==> src/rtl/line_pkg.sv <==
`default_nettype none
// ============================================================================
//  Module      : line_pkg
//  Description : Shared types and constants for the line rasteriser and its
//                controller: coordinate widths, screen size, FSM states.
//  Revision    : 1.0  initial release
// ============================================================================
package line_pkg;

    localparam int COORD_W  = 11;
    localparam int SCREEN_W = 640;
    localparam int SCREEN_H = 480;

    typedef logic [COORD_W-1:0]      coord_t;
    typedef logic signed [COORD_W:0] scoord_t;

    typedef enum logic [1:0] {
        IDLE  = 2'd0,
        SETUP = 2'd1,
        DRAW  = 2'd2
    } draw_state_t;

endpackage
`default_nettype wire

==> src/rtl/line_drawer.sv <==
`default_nettype none
// ============================================================================
//  Module      : line_drawer
//  Description : Bresenham line rasteriser. Latches two endpoints on start,
//                spends one cycle normalising the line into a shallow,
//                left-to-right form, then emits one pixel per clock.
//  Revision    : 1.0  initial release
// ============================================================================
module line_drawer #(
    parameter int COORD_W = 11
) (
    input  logic               clk,
    input  logic               reset,
    input  logic               start,
    input  logic [COORD_W-1:0] x0,
    input  logic [COORD_W-1:0] y0,
    input  logic [COORD_W-1:0] x1,
    input  logic [COORD_W-1:0] y1,
    input  logic               color_in,
    output logic [COORD_W-1:0] x,
    output logic [COORD_W-1:0] y,
    output logic               color,
    output logic               plot,
    output logic               done
);

    import line_pkg::*;

    localparam int                 c_SW  = COORD_W + 1;
    localparam logic [COORD_W-1:0] c_ONE = COORD_W'(1);

    draw_state_t r_state;
    draw_state_t w_state_next;

    // Latched request endpoints
    logic [COORD_W-1:0] r_x0, r_y0, r_x1, r_y1;

    // Normalised line parameters and the running Bresenham state
    logic                   r_steep;
    logic                   r_ystep_neg;
    logic [COORD_W-1:0]     r_cx, r_cy, r_xb;
    logic signed [c_SW-1:0] r_dx, r_dy, r_err;

    // Setup-cycle normalisation
    logic signed [c_SW-1:0] w_ddx, w_ddy, w_adx, w_ady;
    logic signed [c_SW-1:0] w_dx, w_dyr, w_dy, w_err0;
    logic                   w_steep, w_swap, w_ystep_neg;
    logic [COORD_W-1:0]     w_sxa, w_sya, w_sxb, w_syb;
    logic [COORD_W-1:0]     w_xa, w_ya, w_xb, w_yb;

    // Per-pixel step
    logic signed [c_SW-1:0] w_err_acc, w_err_next;
    logic                   w_ystep_now, w_last;
    logic [COORD_W-1:0]     w_cy_next;

    // Normalise the latched endpoints: make the major axis x, order left to right
    always_comb begin
        w_ddx   = $signed({1'b0, r_x1}) - $signed({1'b0, r_x0});
        w_ddy   = $signed({1'b0, r_y1}) - $signed({1'b0, r_y0});
        w_adx   = w_ddx[c_SW-1] ? -w_ddx : w_ddx;
        w_ady   = w_ddy[c_SW-1] ? -w_ddy : w_ddy;
        w_steep = (w_ady > w_adx);

        w_sxa = w_steep ? r_y0 : r_x0;
        w_sya = w_steep ? r_x0 : r_y0;
        w_sxb = w_steep ? r_y1 : r_x1;
        w_syb = w_steep ? r_x1 : r_y1;

        w_swap = (w_sxa > w_sxb);
        w_xa   = w_swap ? w_sxb : w_sxa;
        w_ya   = w_swap ? w_syb : w_sya;
        w_xb   = w_swap ? w_sxa : w_sxb;
        w_yb   = w_swap ? w_sya : w_syb;

        w_dx        = $signed({1'b0, w_xb}) - $signed({1'b0, w_xa});
        w_dyr       = $signed({1'b0, w_yb}) - $signed({1'b0, w_ya});
        w_dy        = w_dyr[c_SW-1] ? -w_dyr : w_dyr;
        w_ystep_neg = (w_ya > w_yb);
        // dx is never negative, so the arithmetic shift is a plain halving
        w_err0      = -(w_dx >>> 1);
    end

    // Error accumulator step for the pixel currently being emitted
    always_comb begin
        w_err_acc   = r_err + r_dy;
        w_ystep_now = ~w_err_acc[c_SW-1];
        w_err_next  = w_ystep_now ? (w_err_acc - r_dx) : w_err_acc;
        w_cy_next   = r_cy;
        if (w_ystep_now) begin
            w_cy_next = r_ystep_neg ? (r_cy - c_ONE) : (r_cy + c_ONE);
        end
        w_last = (r_cx == r_xb);
    end

    // State register
    always_ff @(posedge clk or negedge reset) begin
        if (!reset) begin
            r_state <= IDLE;
        end else begin
            r_state <= w_state_next;
        end
    end

    // Next state: a start strobe restarts from any state
    always_comb begin
        w_state_next = r_state;
        if (start) begin
            w_state_next = SETUP;
        end else begin
            case (r_state)
                IDLE:    w_state_next = IDLE;
                SETUP:   w_state_next = DRAW;
                DRAW:    w_state_next = w_last ? IDLE : DRAW;
                default: w_state_next = IDLE;
            endcase
        end
    end

    // Datapath and registered outputs
    always_ff @(posedge clk or negedge reset) begin
        if (!reset) begin
            r_x0        <= '0;
            r_y0        <= '0;
            r_x1        <= '0;
            r_y1        <= '0;
            r_steep     <= 1'b0;
            r_ystep_neg <= 1'b0;
            r_cx        <= '0;
            r_cy        <= '0;
            r_xb        <= '0;
            r_dx        <= '0;
            r_dy        <= '0;
            r_err       <= '0;
            x           <= '0;
            y           <= '0;
            color       <= 1'b0;
            plot        <= 1'b0;
            done        <= 1'b1;
        end else if (start) begin
            r_x0  <= x0;
            r_y0  <= y0;
            r_x1  <= x1;
            r_y1  <= y1;
            color <= color_in;
            plot  <= 1'b0;
            done  <= 1'b0;
        end else begin
            case (r_state)
                SETUP: begin
                    r_steep     <= w_steep;
                    r_ystep_neg <= w_ystep_neg;
                    r_dx        <= w_dx;
                    r_dy        <= w_dy;
                    r_err       <= w_err0;
                    r_cx        <= w_xa;
                    r_cy        <= w_ya;
                    r_xb        <= w_xb;
                    plot        <= 1'b0;
                    done        <= 1'b0;
                end
                DRAW: begin
                    x     <= r_steep ? r_cy : r_cx;
                    y     <= r_steep ? r_cx : r_cy;
                    plot  <= 1'b1;
                    done  <= 1'b0;
                    r_err <= w_err_next;
                    r_cy  <= w_cy_next;
                    r_cx  <= r_cx + c_ONE;
                end
                default: begin
                    plot <= 1'b0;
                    done <= 1'b1;
                end
            endcase
        end
    end

endmodule
`default_nettype wire

==> config.mk <==
export PLATFORM = asap7
export DESIGN_NAME = line_drawer
export DESIGN_NICKNAME = d
export VERILOG_FILES = /design/src/rtl/line_pkg.sv /design/src/rtl/line_drawer.sv
export SDC_FILE = /design/constraint.sdc
export NUM_CORES = 1
export LEC_CHECK = 0
export BUFFER_PORTS_ARGS = -buffer_cell BUFx2_ASAP7_75t_R
export CORE_MARGIN = 2
export CORE_UTILIZATION = 55
export CORNER = TC
export CTS_CLUSTER_SIZE = 14
export DETAILED_ROUTE_END_ITERATION = 7
export HOLD_SLACK_MARGIN = 2.0
export PLACE_DENSITY = 0.84
export SETUP_SLACK_MARGIN = 20.0
export SYNTH_ARGS = -nofsm -noshare
export SYNTH_HDL_FRONTEND = slang
export SYNTH_SLANG_ARGS = --single-unit
==> constraint.sdc <==
# times in ps, capacitances in fF
create_clock -name clk -period 1480 [get_ports clk]
set_input_delay 148 -clock clk [delete_from_list [all_inputs] [get_ports clk]]
set_output_delay 148 -clock clk [all_outputs]
set_load 1 [all_outputs]
# Word-level counts from Yosys, hierarchy flattened
# Cells that the tools add are included.
# op_classes
n_addsub	13
n_mul	0
n_div	0
n_lt_le_gt_ge	3
eq_ne	4
shifts	0
mux	26
n_bitwise	1
n_reduce_logical	6
# ops
operator	n
$mux W11	12
$mux W12	4
$sub A11 B11 Y12	4
$pmux W11 S2	2
$neg A12 Y12	3
$pmux W12 S2	1
$add A11 B1 Y11 const B	2
$gt A11 B11 Y1	2
$add A12 B12 Y12	1
$gt A12 B12 Y1	1
$neg A11 Y12	1
$sub A12 B12 Y12	1
$eq A11 B11 Y1	1
$sub A11 B1 Y11 const B	1
$reduce_and A2 Y1	3
$mux W1	4
$mux W2	2
$pmux W2 S2	1
$reduce_and A3 Y1	1
$eq A2 B1 Y1 const B	1
$eq A2 B2 Y1 const B	1
$ne A2 B2 Y1 const B	1
$reduce_bool A2 Y1	1
$reduce_or A2 Y1	1
$not A1 Y1	1
# totals
reg_bits	142
latch_bits	0
mem_bits_rw	0
rom_bits	0
input_bits	48
memories	0

# Logic depth before layout (Yosys ltp)
# Gate-level depths: netlist of run 1.
# logic_depth
ltp_word	10
ltp_mapped	32

# Least setup slack after synthesis of run 1
# Ideal clock, no wire load.
# synth_path
kind	reg2reg
from	register r_x0[0]
to	register r_err[7]
setup_time_ps	28.6
t_arrival_ps	956.6
required_ps	1451.4
path_slack_ps	494.8
path_stages_with_launch	31
n_path_buf	4
synth_period_minus_slack_ps	985.2
cell_sequence	DFFASRHQNx1 -> INVx1 -> NAND2x1 -> FAx1 -> XNOR2x2 -> XNOR2x2 -> NOR2x1 -> AND3x1 -> OA211x2 -> BUFx3 -> OR3x1 -> OA211x2 -> OA31x2 -> MAJx2 -> OA31x2 -> BUFx2 -> OA211x2 -> AOI21x1 -> OA22x2 -> AO221x1 -> BUFx3 -> OAI21x1 -> BUFx6f -> AOI22x1 -> OAI21x1 -> AO21x1 -> XOR2x2 -> OR5x1 -> XNOR2x2 -> AO221x1 -> OAI21x1
# synth_via
elab_chain_cells	10
# synth_rtl
item	line_no	source
start: declaration	line_drawer.sv:36	logic [COORD_W-1:0] r_x0, r_y0, r_x1, r_y1;
start signal: assignment	line_drawer.sv:122	r_x0 <= '0;
start signal: assignment	line_drawer.sv:140	r_x0 <= x0;
$sub A11 B11 Y12	line_drawer.sv:58	w_ddx = $signed({1'b0, r_x1}) - $signed({1'b0, r_x0});
$neg A12 Y12	line_drawer.sv:60	w_adx = w_ddx[c_SW-1] ? -w_ddx : w_ddx;
$mux W12	line_drawer.sv:60	
$gt A12 B12 Y1	line_drawer.sv:62	w_steep = (w_ady > w_adx);
$mux W11 (on tied branches)	line_drawer.sv:64, line_drawer.sv:66	
$gt A11 B11 Y1	line_drawer.sv:69	w_swap = (w_sxa > w_sxb);
$mux W11 (on tied branches)	line_drawer.sv:72, line_drawer.sv:70	
$sub A11 B11 Y12 *	line_drawer.sv:75	w_dx = $signed({1'b0, w_xb}) - $signed({1'b0, w_xa});
$neg A11 Y12 *	line_drawer.sv:80	w_err0 = -(w_dx >>> 1);
$pmux W12 S2 *	line_drawer.sv:148	case (r_state)
end signal: assignment	line_drawer.sv:154	r_err <= w_err0;
end signal: assignment	line_drawer.sv:166	r_err <= w_err_next;
end: declaration	line_drawer.sv:42	logic signed [c_SW-1:0] r_dx, r_dy, r_err;
# Mark *: on every way between the ends. The rest lies on a longest branch, timed or not.
# A chain may end at the register's enable or synchronous reset.

# Final worst setup path of run 1
# layout_path
from	register r_y0[0]
to	register r_err[7]
# layout_via
elab_chain_cells	10
# layout_rtl
item	line_no	source
start: declaration	line_drawer.sv:36	
start signal: assignment	line_drawer.sv:141	r_y0 <= y0;
$sub A11 B11 Y12	line_drawer.sv:59	w_ddy = $signed({1'b0, r_y1}) - $signed({1'b0, r_y0});
$neg A12 Y12	line_drawer.sv:61	w_ady = w_ddy[c_SW-1] ? -w_ddy : w_ddy;
$mux W12	line_drawer.sv:61	
$gt A12 B12 Y1	line_drawer.sv:62	
$mux W11 (on tied branches)	line_drawer.sv:64, line_drawer.sv:66	
$gt A11 B11 Y1	line_drawer.sv:69	
$mux W11 (on tied branches)	line_drawer.sv:72, line_drawer.sv:70	
$sub A11 B11 Y12 *	line_drawer.sv:75	
$neg A11 Y12 *	line_drawer.sv:80	
$pmux W12 S2 *	line_drawer.sv:148	
# Marked as above.

==> flow_summary.rst, run 1 <==
.. list-table::
   :header-rows: 1

   * - Metric
     - Value
   * - Crit start category
     - flip-flop
   * - Number of failing hold endpoints at the final stage
     - 0
   * - Crit. End Element
     - flip-flop
   * - Number of synthesized register bits
     - 140
   * - Fmax
     - slightly below 800 MHz
   * - Gp weighted congestion
     - about 0.63
   * - DRC violation count after routing
     - 0
   * - Hold WC Path Type
     - flip-flop to flip-flop
   * - Largest net degree at the start of global routing
     - 76
   * - Post-cts gate resize count
     - 0
   * - Number of nets with antenna violations after routing
     - 0
   * - Slew margin rel.
     - 0.231
   * - Area enclosed by the die boundary
     - a little over 500 sq um
   * - Hold buffers post-CTS
     - 0
   * - Syn Inst Count
     - between 1500 and 2000
   * - DIE WIDTH
     - roughly 23 um
   * - Core ar.
     - between 300 and 400 sq um
   * - Filler cell count
     - between 1500 and 2000
   * - Floorplan die height
     - ~23 um
   * - Max capacitance violation total
     - 0
   * - Maximum level of the CTS H-tree
     - 4
   * - Worst-skew pair later-pin latency
     - a little under 90 ps
   * - TritonCTS buffer count
     - 17
   * - R2R Path Start
     - r_y0[0]
   * - Via density per instance
     - between 7 and 8
   * - Most used flip-flop cell after synthesis
     - DFFASRHQNx1
   * - Detailed-route wire length
     - around 4400 um
   * - Vias in the first global route
     - between 10000 and 15000
   * - Number of I/O port buffers
     - roughly 70
   * - Synthesized area
     - about 190 sq um
   * - Setup ws final
     - about 200 ps
   * - CTS Sinks
     - 140
   * - TritonCTS clock tree
     - done
   * - Setup tns final
     - 0 ps
   * - Post-CTS clock slew at the launch and capture registers of the worst setup and hold paths
     - 18 ps
   * - Post-layout minimum cycle time
     - roughly 1300 ps
   * - Pre-CTS setup slack
     - between 200 and 250 ps
   * - Synth top area share
     - 0.274
   * - Mean routed wirelength per cell
     - around 2.4 um
   * - Pins over their slew limit
     - 0
   * - Startpoint of the most critical setup path
     - r_y0[0]
   * - Result of the run
     - completed
   * - Portion of the post-synthesis area used by sequential elements
     - 0.274
   * - Leading area contributor after synthesis
     - DFFASRHQNx1
   * - Most frequent cells in the layout
     - AO21x1 (194), DFFASRHQNx1 (140), TIEHIx1 (140), INVx1 (137), AND2x2 (131)
   * - Post-CTS repair timing setup buffer count
     - 0
   * - Worst-Margin Slew
     - around 250 ps
   * - All-Layer GR Usage
     - 0.101
   * - Maximum clock skew at final layout
     - approximately 7.1 ps
   * - Total number of placement rows
     - between 60 and 70
   * - Total congestion overflow
     - 0
   * - Inserted Diodes
     - 0
   * - Capturing point of the worst reg2reg path
     - r_err[7]
   * - Longest Clk Path Bufs
     - 2
   * - Number of iterations in the first detailed-routing pass
     - 4
   * - FF-to-FF path depth
     - 27
   * - Setup slack of the worst register-to-register path
     - 201 ps
   * - Synthesis warning total
     - 1
   * - Initial standard-cell utilization of the core
     - 0.564
   * - Dominant cells by area after synthesis
     - DFFASRHQNx1 (27%), AO21x1 (8.8%), XNOR2x2 (6.6%)
   * - CP required
     - 1542 ps
   * - Crit path capture
     - r_err[7]
   * - Library cell used as clock root buffer
     - BUFx4
   * - First-pass GRT wire length
     - 6770 um
   * - Critical path arrival
     - 1341 ps
   * - Setup repair after global routing missed its margin
     - false
   * - Utilization after layout
     - 0.605
   * - Count of unique library cells instantiated by Yosys
     - 44
   * - Initial DRC Count
     - 501
   * - Leading cell type in the layout, fill and taps excluded
     - AO21x1
   * - Synth-to-layout area growth
     - 7.37%
   * - Share of synthesized registers carrying an async set or reset
     - 1.00
   * - Period utilisation layout
     - 0.864
   * - Mean instance size in the synthesized netlist
     - about 0.13 sq um
   * - Total vias in the final route
     - around 14000
   * - Layout cell share with drive strength beyond 1
     - 0.364
   * - Final net count
     - around 1700
   * - Minimum hold slack
     - between 50 and 60 ps
   * - Largest fanout on the critical path
     - 43
   * - Total setup violations reported at the end of the flow
     - 0
   * - Critical Setup Path Class
     - flip-flop to flip-flop
   * - Detailed-placement wirelength estimate
     - ~3400 um
   * - Top-level I/O count
     - 73
worst min path at each step:
| stage | start | end | slack, ps | cells past startpoint |
|---|---|---|---|---|
| final | r_xb[3] | r_xb[3] | 60 | 1 |
| after CTS | r_xb[5] | r_xb[5] | 60 | 1 |
| after detailed placement | r_xb[5] | r_xb[5] | 60 | 1 |
| after global placement | r_xb[10] | r_xb[10] | 60 | 1 |
| after global routing | r_xb[5] | r_xb[5] | 61 | 1 |
| after floorplan | r_xb[10] | r_xb[10] | 57 | 1 |
critical path, cell delays in order (launching register included):
cell         delay, ps
DFFASRHQNx1         83
INVx1               30
AND2x2              30
FAx1                34
XNOR2x2             45
XNOR2x2             34
NAND2x1             10
OR5x1               71
OR4x1               51
AND2x2              26
XNOR2x1             26
XNOR2x1             24
OR4x1               83
OAI21x1             99
BUFx6f              58
AO21x2              45
AND4x1              41
AO221x1             58
OAI21x1             51
BUFx3               65
OR2x2               42
AO22x1              27
AO21x1              27
XOR2x2              36
OR5x1               64
XNOR2x2             32
AO221x1             31
OAI21x1             10
through the flow:
step / area, sq um / cells
2_1_floorplan: 199 / 1667
3_5_place_dp: 201 / 1778
4_1_cts: 208 / 1810
5_1_grt: 208 / 1810
6_report: 208 / 1810
3_3_place_gp: 201 / 1778
registers in the layout, indices dropped and copies added, names as in the netlist, 2 cells and up:
register,count
r_err,12
r_cx,11
r_cy,11
r_dx,11
r_dy,11
r_x0,11
r_x1,11
r_xb,11
r_y0,11
r_y1,11
x,11
y,11
r_state,2
layout make-up:
| class | instances | area, sq um | area share |
|---|---|---|---|
| inverter | 140 | 6.17 | 0.0297 |
| clock buffer | 19 | 3.78 | 0.0182 |
| multi-input combinational | 1141 | 126 | 0.607 |
| timing repair buffer | 81 | 6.12 | 0.0295 |
| tap | 136 | 3.97 | 0.0191 |
| sequential | 140 | 53.1 | 0.256 |
| clock inverter | 13 | 2.43 | 0.0117 |
| tie | 140 | 6.12 | 0.0295 |
routing by layer:
metal,part of all wire,GRT usage,up-vias,wire length [um]
M6,0.00046,0,0,2
M5,0.024,0.0204,2,103
M3,0.50,0.208,1057,2200
M7,0,0,-,0
M4,0.13,0.0316,71,555
M1,-,-,5353,-
M2,0.34,0.233,7942,1510
synth_stat cells (all sizes together) (20+ instances only):
cell type / count
INV: 140
AO22: 20
OAI21: 20
OA21: 76
XNOR2: 83
AO21: 196
NOR2: 48
AND3: 41
AND2: 131
OA211: 84
MAJ: 30
BUF: 106
NAND2: 125
OR2: 27
AO221: 24
XOR2: 46
AOI21: 42
DFFASRHQN: 140
OR3: 35
cells by family (layout without fill, tap and decap cells):
kind of cell             Yosys count  after routing  share of synthesized area
buffers and inverters            246            253                     0.0739
AND/OR/NAND/NOR                  453            453                      0.212
AO/OA/AOI/OAI                    511            511                      0.293
XOR/XNOR                         129            129                      0.107
flip-flops                       140            140                      0.274
adder cells (fa/ha/maj)           48             48                     0.0394
other                              1            140                   0.000226
Power of run 1 is not shown: default switching activity piles up to over one toggle a cycle in this logic, so the estimate is an artifact.
==> run 2: changes to the inputs <==
--- a/config.mk
+++ b/config.mk
@@ -13,6 +13,7 @@
 export DETAILED_ROUTE_END_ITERATION = 7
 export HOLD_SLACK_MARGIN = 2.0
 export PLACE_DENSITY = 0.84
+export RECOVER_POWER = 50
 export SETUP_SLACK_MARGIN = 20.0
 export SYNTH_ARGS = -nofsm -noshare
 export SYNTH_HDL_FRONTEND = slang
==> flow_summary.rst, run 2 (synthesized netlist as in run 1, its figures left out) <==
.. list-table::
   :header-rows: 1

   * - Metric
     - Value
   * - Total setup violations reported at the end of the flow
     - 0 (unchanged)
   * - Number of failing hold endpoints at the final stage
     - 0 (unchanged)
   * - Violations in the final reports
     - max-slew violations
   * - Synth-to-layout area growth
     - 7.34% (was 7.37%)
   * - Number of iterations in the first detailed-routing pass
     - 4 (unchanged)
   * - Post-layout minimum cycle time
     - 1280 ps (was 1279 ps)
   * - Slew margin rel.
     - -0.0665 (was 0.231)
   * - Fmax
     - 781 MHz (was 782 MHz)
   * - Detailed-placement wirelength estimate
     - 3390 um (unchanged)
   * - Gp weighted congestion
     - 0.626 (unchanged)
   * - Number of cells after detailed placement
     - 1778 (unchanged)
   * - Total vias in the final route
     - 14416 (was 14425)
   * - Most frequent cells in the layout
     - AO21x1 (194), DFFASRHQNx1 (140), TIEHIx1 (140), INVx1 (137), AND2x2 (131) (unchanged)
   * - All-Layer GR Usage
     - 0.101 (unchanged)
   * - Startpoint of the most critical setup path
     - r_y0[0] (unchanged)
   * - Crit start category
     - flip-flop (unchanged)
   * - Inserted Diodes
     - 0 (unchanged)
   * - Core ar.
     - 343 sq um (unchanged)
   * - Final net count
     - 1727 (unchanged)
   * - Hold-critical path depth
     - 1 (unchanged)
   * - Post-cts gate resize count
     - 0 (unchanged)
   * - Detailed-route wire length
     - 4370 um (unchanged)
   * - Maximum clock skew at final layout
     - 6.93 ps (was 7.07 ps)
   * - R2R Path Start
     - r_y0[0] (unchanged)
   * - Capturing point of the worst reg2reg path
     - r_err[7] (unchanged)
   * - Finished Layout Cells
     - 1810 (unchanged)
   * - Period utilisation layout
     - 0.865 (was 0.864)
   * - TritonCTS clock tree
     - done (unchanged)
   * - Floorplan die height
     - 22.8 um (unchanged)
   * - Result of the run
     - finished with violations (was completed)
   * - Number of I/O port buffers
     - 72 (unchanged)
   * - Via density per instance
     - 7.96 (was 7.97)
   * - Routed length on M3
     - 2200 um (about the same)
   * - Worst-Margin Slew
     - 341 ps (was 246 ps)
   * - Total number of placement rows
     - 68 (unchanged)
   * - Largest net degree at the start of global routing
     - 76 (unchanged)
   * - Critical path arrival
     - 1342 ps (was 1341 ps)
   * - DRC violation count after routing
     - 0 (unchanged)
   * - Crit. End Element
     - flip-flop (unchanged)
   * - Longest Clk Path Bufs
     - 2 (unchanged)
   * - Post-CTS repair timing setup buffer count
     - 0 (unchanged)
   * - Sum of routed wire segments on M2
     - 1510 um (about the same)
   * - Library cell used as clock root buffer
     - BUFx4 (unchanged)
   * - Hold buffers post-CTS
     - 0 (unchanged)
   * - Layout cell share with drive strength beyond 1
     - 0.364 (unchanged)
   * - Initial standard-cell utilization of the core
     - 0.564 (unchanged)
   * - M4 Routed Length
     - 554 um (was 555 um)
   * - TritonCTS buffer count
     - 17 (unchanged)
   * - Pins over their slew limit
     - 121 (was 0)
   * - Largest fanout on the critical path
     - 43 (unchanged)
   * - Setup slack of the worst register-to-register path
     - 200 ps (was 201 ps)
   * - FF-to-FF path depth
     - 27 (unchanged)
   * - Flip-flop count of the largest register after layout
     - 12 (unchanged)
   * - DIE WIDTH
     - 22.8 um (unchanged)
   * - Maximum level of the CTS H-tree
     - 4 (unchanged)
   * - Max capacitance violation total
     - 0 (unchanged)
   * - Leading cell type in the layout, fill and taps excluded
     - AO21x1 (unchanged)
   * - Post-CTS clock slew at the launch and capture registers of the worst setup and hold paths
     - 18 ps (about the same)
   * - CP required
     - 1541 ps (was 1542 ps)
   * - Initial DRC Count
     - 496 (was 501)
   * - Hold WC Path Type
     - flip-flop to flip-flop (unchanged)
   * - Vias in the first global route
     - 12705 (unchanged)
   * - Top-level I/O count
     - 73 (unchanged)
   * - Worst-skew pair later-pin latency
     - 89 ps (about the same)
   * - Area enclosed by the die boundary
     - 518 sq um (unchanged)
   * - Setup repair after global routing missed its margin
     - false (unchanged)
   * - Total congestion overflow
     - 0 (unchanged)
   * - Setup tns final
     - 0 ps (unchanged)
   * - Critical Setup Path Class
     - flip-flop to flip-flop (unchanged)
   * - Number of nets with antenna violations after routing
     - 0 (unchanged)
   * - Crit path capture
     - r_err[7] (unchanged)
   * - First-pass GRT wire length
     - 6770 um (unchanged)
   * - CTS Sinks
     - 140 (unchanged)
   * - Mean routed wirelength per cell
     - 2.41 um (unchanged)
   * - Largest Register
     - r_err (unchanged)
## run 2: metal layers
metal,share of wire,global-route usage,vias up
M1,-,-,5353
M2,0.35,0.233,7930
M3,0.50,0.208,1059
M4,0.13,0.0316,72
M5,0.024,0.0204,2
M6,0.00046,0,0
M7,0,0,-
## run 2: through the flow
stage	hold slack, ps	utilization	area, sq um	setup slack (ps)
after floorplan	56.7	-	199	495
after global placement	59.7	0.587	201	251
after detailed placement	60.3	0.587	201	228
after CTS	59.8	0.605	208	219
after global routing	61.0	0.605	208	175
final	59.7	0.605	208	200
## run 2: worst min path at each step
stage	from	endpoint	slack (ps)
2_1_floorplan	r_xb[10]	r_xb[10]	57
4_1_cts	r_xb[5]	r_xb[5]	60
6_report	r_xb[3]	r_xb[3]	60
3_3_place_gp	r_xb[10]	r_xb[10]	60
3_5_place_dp	r_xb[5]	r_xb[5]	60
5_1_grt	r_xb[5]	r_xb[5]	61
## run 2: critical path: stages, from the launching register on
cell         delay [ps]
DFFASRHQNx1          83
INVx1                30
AND2x2               30
FAx1                 34
XNOR2x2              45
XNOR2x2              34
NAND2x1              10
OR5x1                71
OR4x1                51
AND2x2               26
XNOR2x1              26
XNOR2x1              24
OR4x1                83
OAI21x1              99
BUFx6f               58
AO21x2               45
AND4x1               41
AO221x1              58
OAI21x1              51
BUFx3                65
OR2x2                42
AO22x1               27
AO21x1               27
XOR2x2               36
OR5x1                64
XNOR2x2              33
AO221x1              31
OAI21x1              10
## run 2: layout make-up
cell class / count / area [sq um]
clock inverter: 13 / 2.43
sequential: 140 / 53.1
inverter: 140 / 6.17
clock buffer: 19 / 3.78
fill: 1672 / 135
multi-input combinational: 1141 / 126
tap: 136 / 3.97
tie: 140 / 6.12
timing repair buffer: 81 / 6.07
Power of run 2 is left out for the same reason.
==> run 3: changes to the inputs <==
--- a/config.mk
+++ b/config.mk
@@ -12,6 +12,7 @@
 export CTS_CLUSTER_SIZE = 14
 export DETAILED_ROUTE_END_ITERATION = 7
 export HOLD_SLACK_MARGIN = 2.0
+export MAX_ROUTING_LAYER = M5
 export PLACE_DENSITY = 0.84
 export RECOVER_POWER = 50
 export SETUP_SLACK_MARGIN = 20.0
==> flow_summary.rst, run 3 (synthesized netlist as in run 1, its figures left out) <==
.. list-table::
   :header-rows: 1

   * - Metric
     - Value
   * - Fmax
     - 783 MHz (was 781 MHz)
   * - Final cell area excluding filler cells
     - 207 sq um (was 208 sq um)
   * - Initial DRC Count
     - 554 (was 496)
   * - Vias in the first global route
     - 12911 (was 12705)
   * - Longest Clk Path Bufs
     - 2 (unchanged)
   * - Flip-flop count of the largest register after layout
     - 12 (unchanged)
   * - TritonCTS buffer count
     - 17 (unchanged)
   * - CTS Sinks
     - 140 (unchanged)
   * - Mean routed wirelength per cell
     - 2.43 um (was 2.41 um)
   * - Crit. End Element
     - flip-flop (unchanged)
   * - DIE WIDTH
     - 22.8 um (unchanged)
   * - Largest Register
     - r_err (unchanged)
   * - Number of nets with antenna violations after routing
     - 0 (unchanged)
   * - All-Layer GR Usage
     - 0.132 (was 0.101)
   * - Core ar.
     - 343 sq um (unchanged)
   * - Storage element area
     - 53.1 sq um (unchanged)
   * - Slew margin rel.
     - -0.175 (was -0.0665)
   * - CP max stage delay
     - 97 ps (was 99 ps)
   * - Total setup violations reported at the end of the flow
     - 0 (unchanged)
   * - Largest net degree at the start of global routing
     - 77 (was 76)
   * - Total congestion overflow
     - 0 (unchanged)
   * - Inserted Diodes
     - 0 (unchanged)
   * - Post-cts gate resize count
     - 0 (unchanged)
   * - DRC violation count after routing
     - 0 (unchanged)
   * - Pre-CTS setup slack
     - 230 ps (was 228 ps)
   * - Synth-to-layout area growth
     - 7.17% (was 7.34%)
   * - Setup tns final
     - 0 ps (unchanged)
   * - Number of iterations in the first detailed-routing pass
     - 4 (unchanged)
   * - Total number of placement rows
     - 68 (unchanged)
   * - Total vias in the final route
     - 14570 (was 14416)
   * - Top-level I/O count
     - 73 (unchanged)
   * - Final net count
     - 1727 (unchanged)
   * - Post-CTS repair timing setup buffer count
     - 0 (unchanged)
   * - Critical Setup Path Class
     - flip-flop to flip-flop (unchanged)
   * - First-pass GRT wire length
     - 6780 um (was 6770 um)
   * - Maximum clock skew at final layout
     - 7.09 ps (was 6.93 ps)
   * - Number of failing hold endpoints at the final stage
     - 0 (unchanged)
   * - Worst-Margin Slew
     - 376 ps (was 341 ps)
   * - Initial standard-cell utilization of the core
     - 0.564 (unchanged)
   * - Max capacitance violation total
     - 0 (unchanged)
   * - Placed Instance Area
     - 201 sq um (unchanged)
   * - Area enclosed by the die boundary
     - 518 sq um (unchanged)
   * - Violations in the final reports
     - max-slew violations (unchanged)
   * - Finished Layout Cells
     - 1810 (unchanged)
   * - Critical path arrival
     - 1339 ps (was 1342 ps)
   * - Most frequent cells in the layout
     - AO21x1 (194), DFFASRHQNx1 (140), TIEHIx1 (140), INVx1 (137), AND2x2 (131) (unchanged)
   * - Detailed-placement wirelength estimate
     - 3410 um (was 3390 um)
   * - Result of the run
     - finished with violations (unchanged)
   * - Setup repair after global routing missed its margin
     - false (unchanged)
   * - Leading cell type in the layout, fill and taps excluded
     - AO21x1 (unchanged)
   * - Multi-input gate area in the final layout
     - 126 sq um (unchanged)
   * - Post-CTS clock slew at the launch and capture registers of the worst setup and hold paths
     - 18 ps (about the same)
   * - Floorplan die height
     - 22.8 um (unchanged)
   * - Crit start category
     - flip-flop (unchanged)
   * - Pins over their slew limit
     - 77 (was 121)
   * - Library cell used as clock root buffer
     - BUFx4 (unchanged)
   * - Hold buffers post-CTS
     - 0 (unchanged)
   * - Layout cell share with drive strength beyond 1
     - 0.364 (unchanged)
   * - Setup ws final
     - 202 ps (was 200 ps)
   * - TritonCTS clock tree
     - done (unchanged)
   * - CP required
     - 1542 ps (was 1541 ps)
   * - Post-layout minimum cycle time
     - 1278 ps (was 1280 ps)
   * - Period utilisation layout
     - 0.863 (was 0.865)
   * - Number of I/O port buffers
     - 72 (unchanged)
   * - Gp weighted congestion
     - 0.707 (was 0.626)
   * - Filler cell count
     - 1734 (was 1672)
   * - Slowest library cell on the worst path
     - OAI21x1 (unchanged)
   * - Hold WC Path Type
     - flip-flop to flip-flop (unchanged)
   * - Maximum level of the CTS H-tree
     - 4 (unchanged)
   * - Largest fanout on the critical path
     - 43 (unchanged)
   * - Via density per instance
     - 8.05 (was 7.96)
   * - Number of cells after detailed placement
     - 1778 (unchanged)
   * - Worst-skew pair later-pin latency
     - 89 ps (about the same)
   * - Detailed-route wire length
     - 4390 um (was 4370 um)
[run 3: changes by cell type in the layout (fill, tap and decap cells not counted)]
cell,change
INVx6,-2
INVx8,+3
INVx5,+1
CKINVDCx8,-2
[run 3: critical path, delay by kind of cell (launching register included)]
family,cells,cell delay [ps]
AO/OA/AOI/OAI,8,343
XOR/XNOR,6,197
adder cells (fa/ha/maj),1,33
buffers and inverters,3,148
flip-flops,1,83
AND/OR/NAND/NOR,9,421
[run 3: metal layers]
metal | GRT usage | routed length [um]
M7 | - | 0
M6 | - | 0
M5 | 0.0218 | 111
M4 | 0.0344 | 583
M3 | 0.209 | 2200
M2 | 0.229 | 1500
[run 3: stage by stage]
| step | hold WS (ps) | util |
|---|---|---|
| floorplan | 56.7 | - |
| global placement | 59.7 | 0.587 |
| detailed placement | 60.3 | 0.587 |
| CTS | 59.8 | 0.604 |
| global route | 60.4 | 0.604 |
| finish | 59.5 | 0.604 |
[run 3: cell type report]
type / count / area share
multi-input combinational: 1141 / 0.608
sequential: 140 / 0.256
inverter: 140 / 0.0298
tie: 140 / 0.0295
timing repair buffer: 81 / 0.0293
tap: 136 / 0.0191
clock buffer: 19 / 0.0182
clock inverter: 13 / 0.0101
[run 3: final timing paths]
path / start / to / slack [ps] / depth (start not counted)
min reg2reg: r_xb[5] / r_xb[5] / 60 / 1
min: r_xb[5] / r_xb[5] / 60 / 1
max: r_y0[0] / r_err[7] / 202 / 27
min in group asynchronous: reset / r_dx[2] / 120 / 1
max in group asynchronous: reset / r_y1[9] / 1094 / 2
max reg2reg: r_y0[0] / r_err[7] / 202 / 27
Power of run 3 is left out for the same reason.
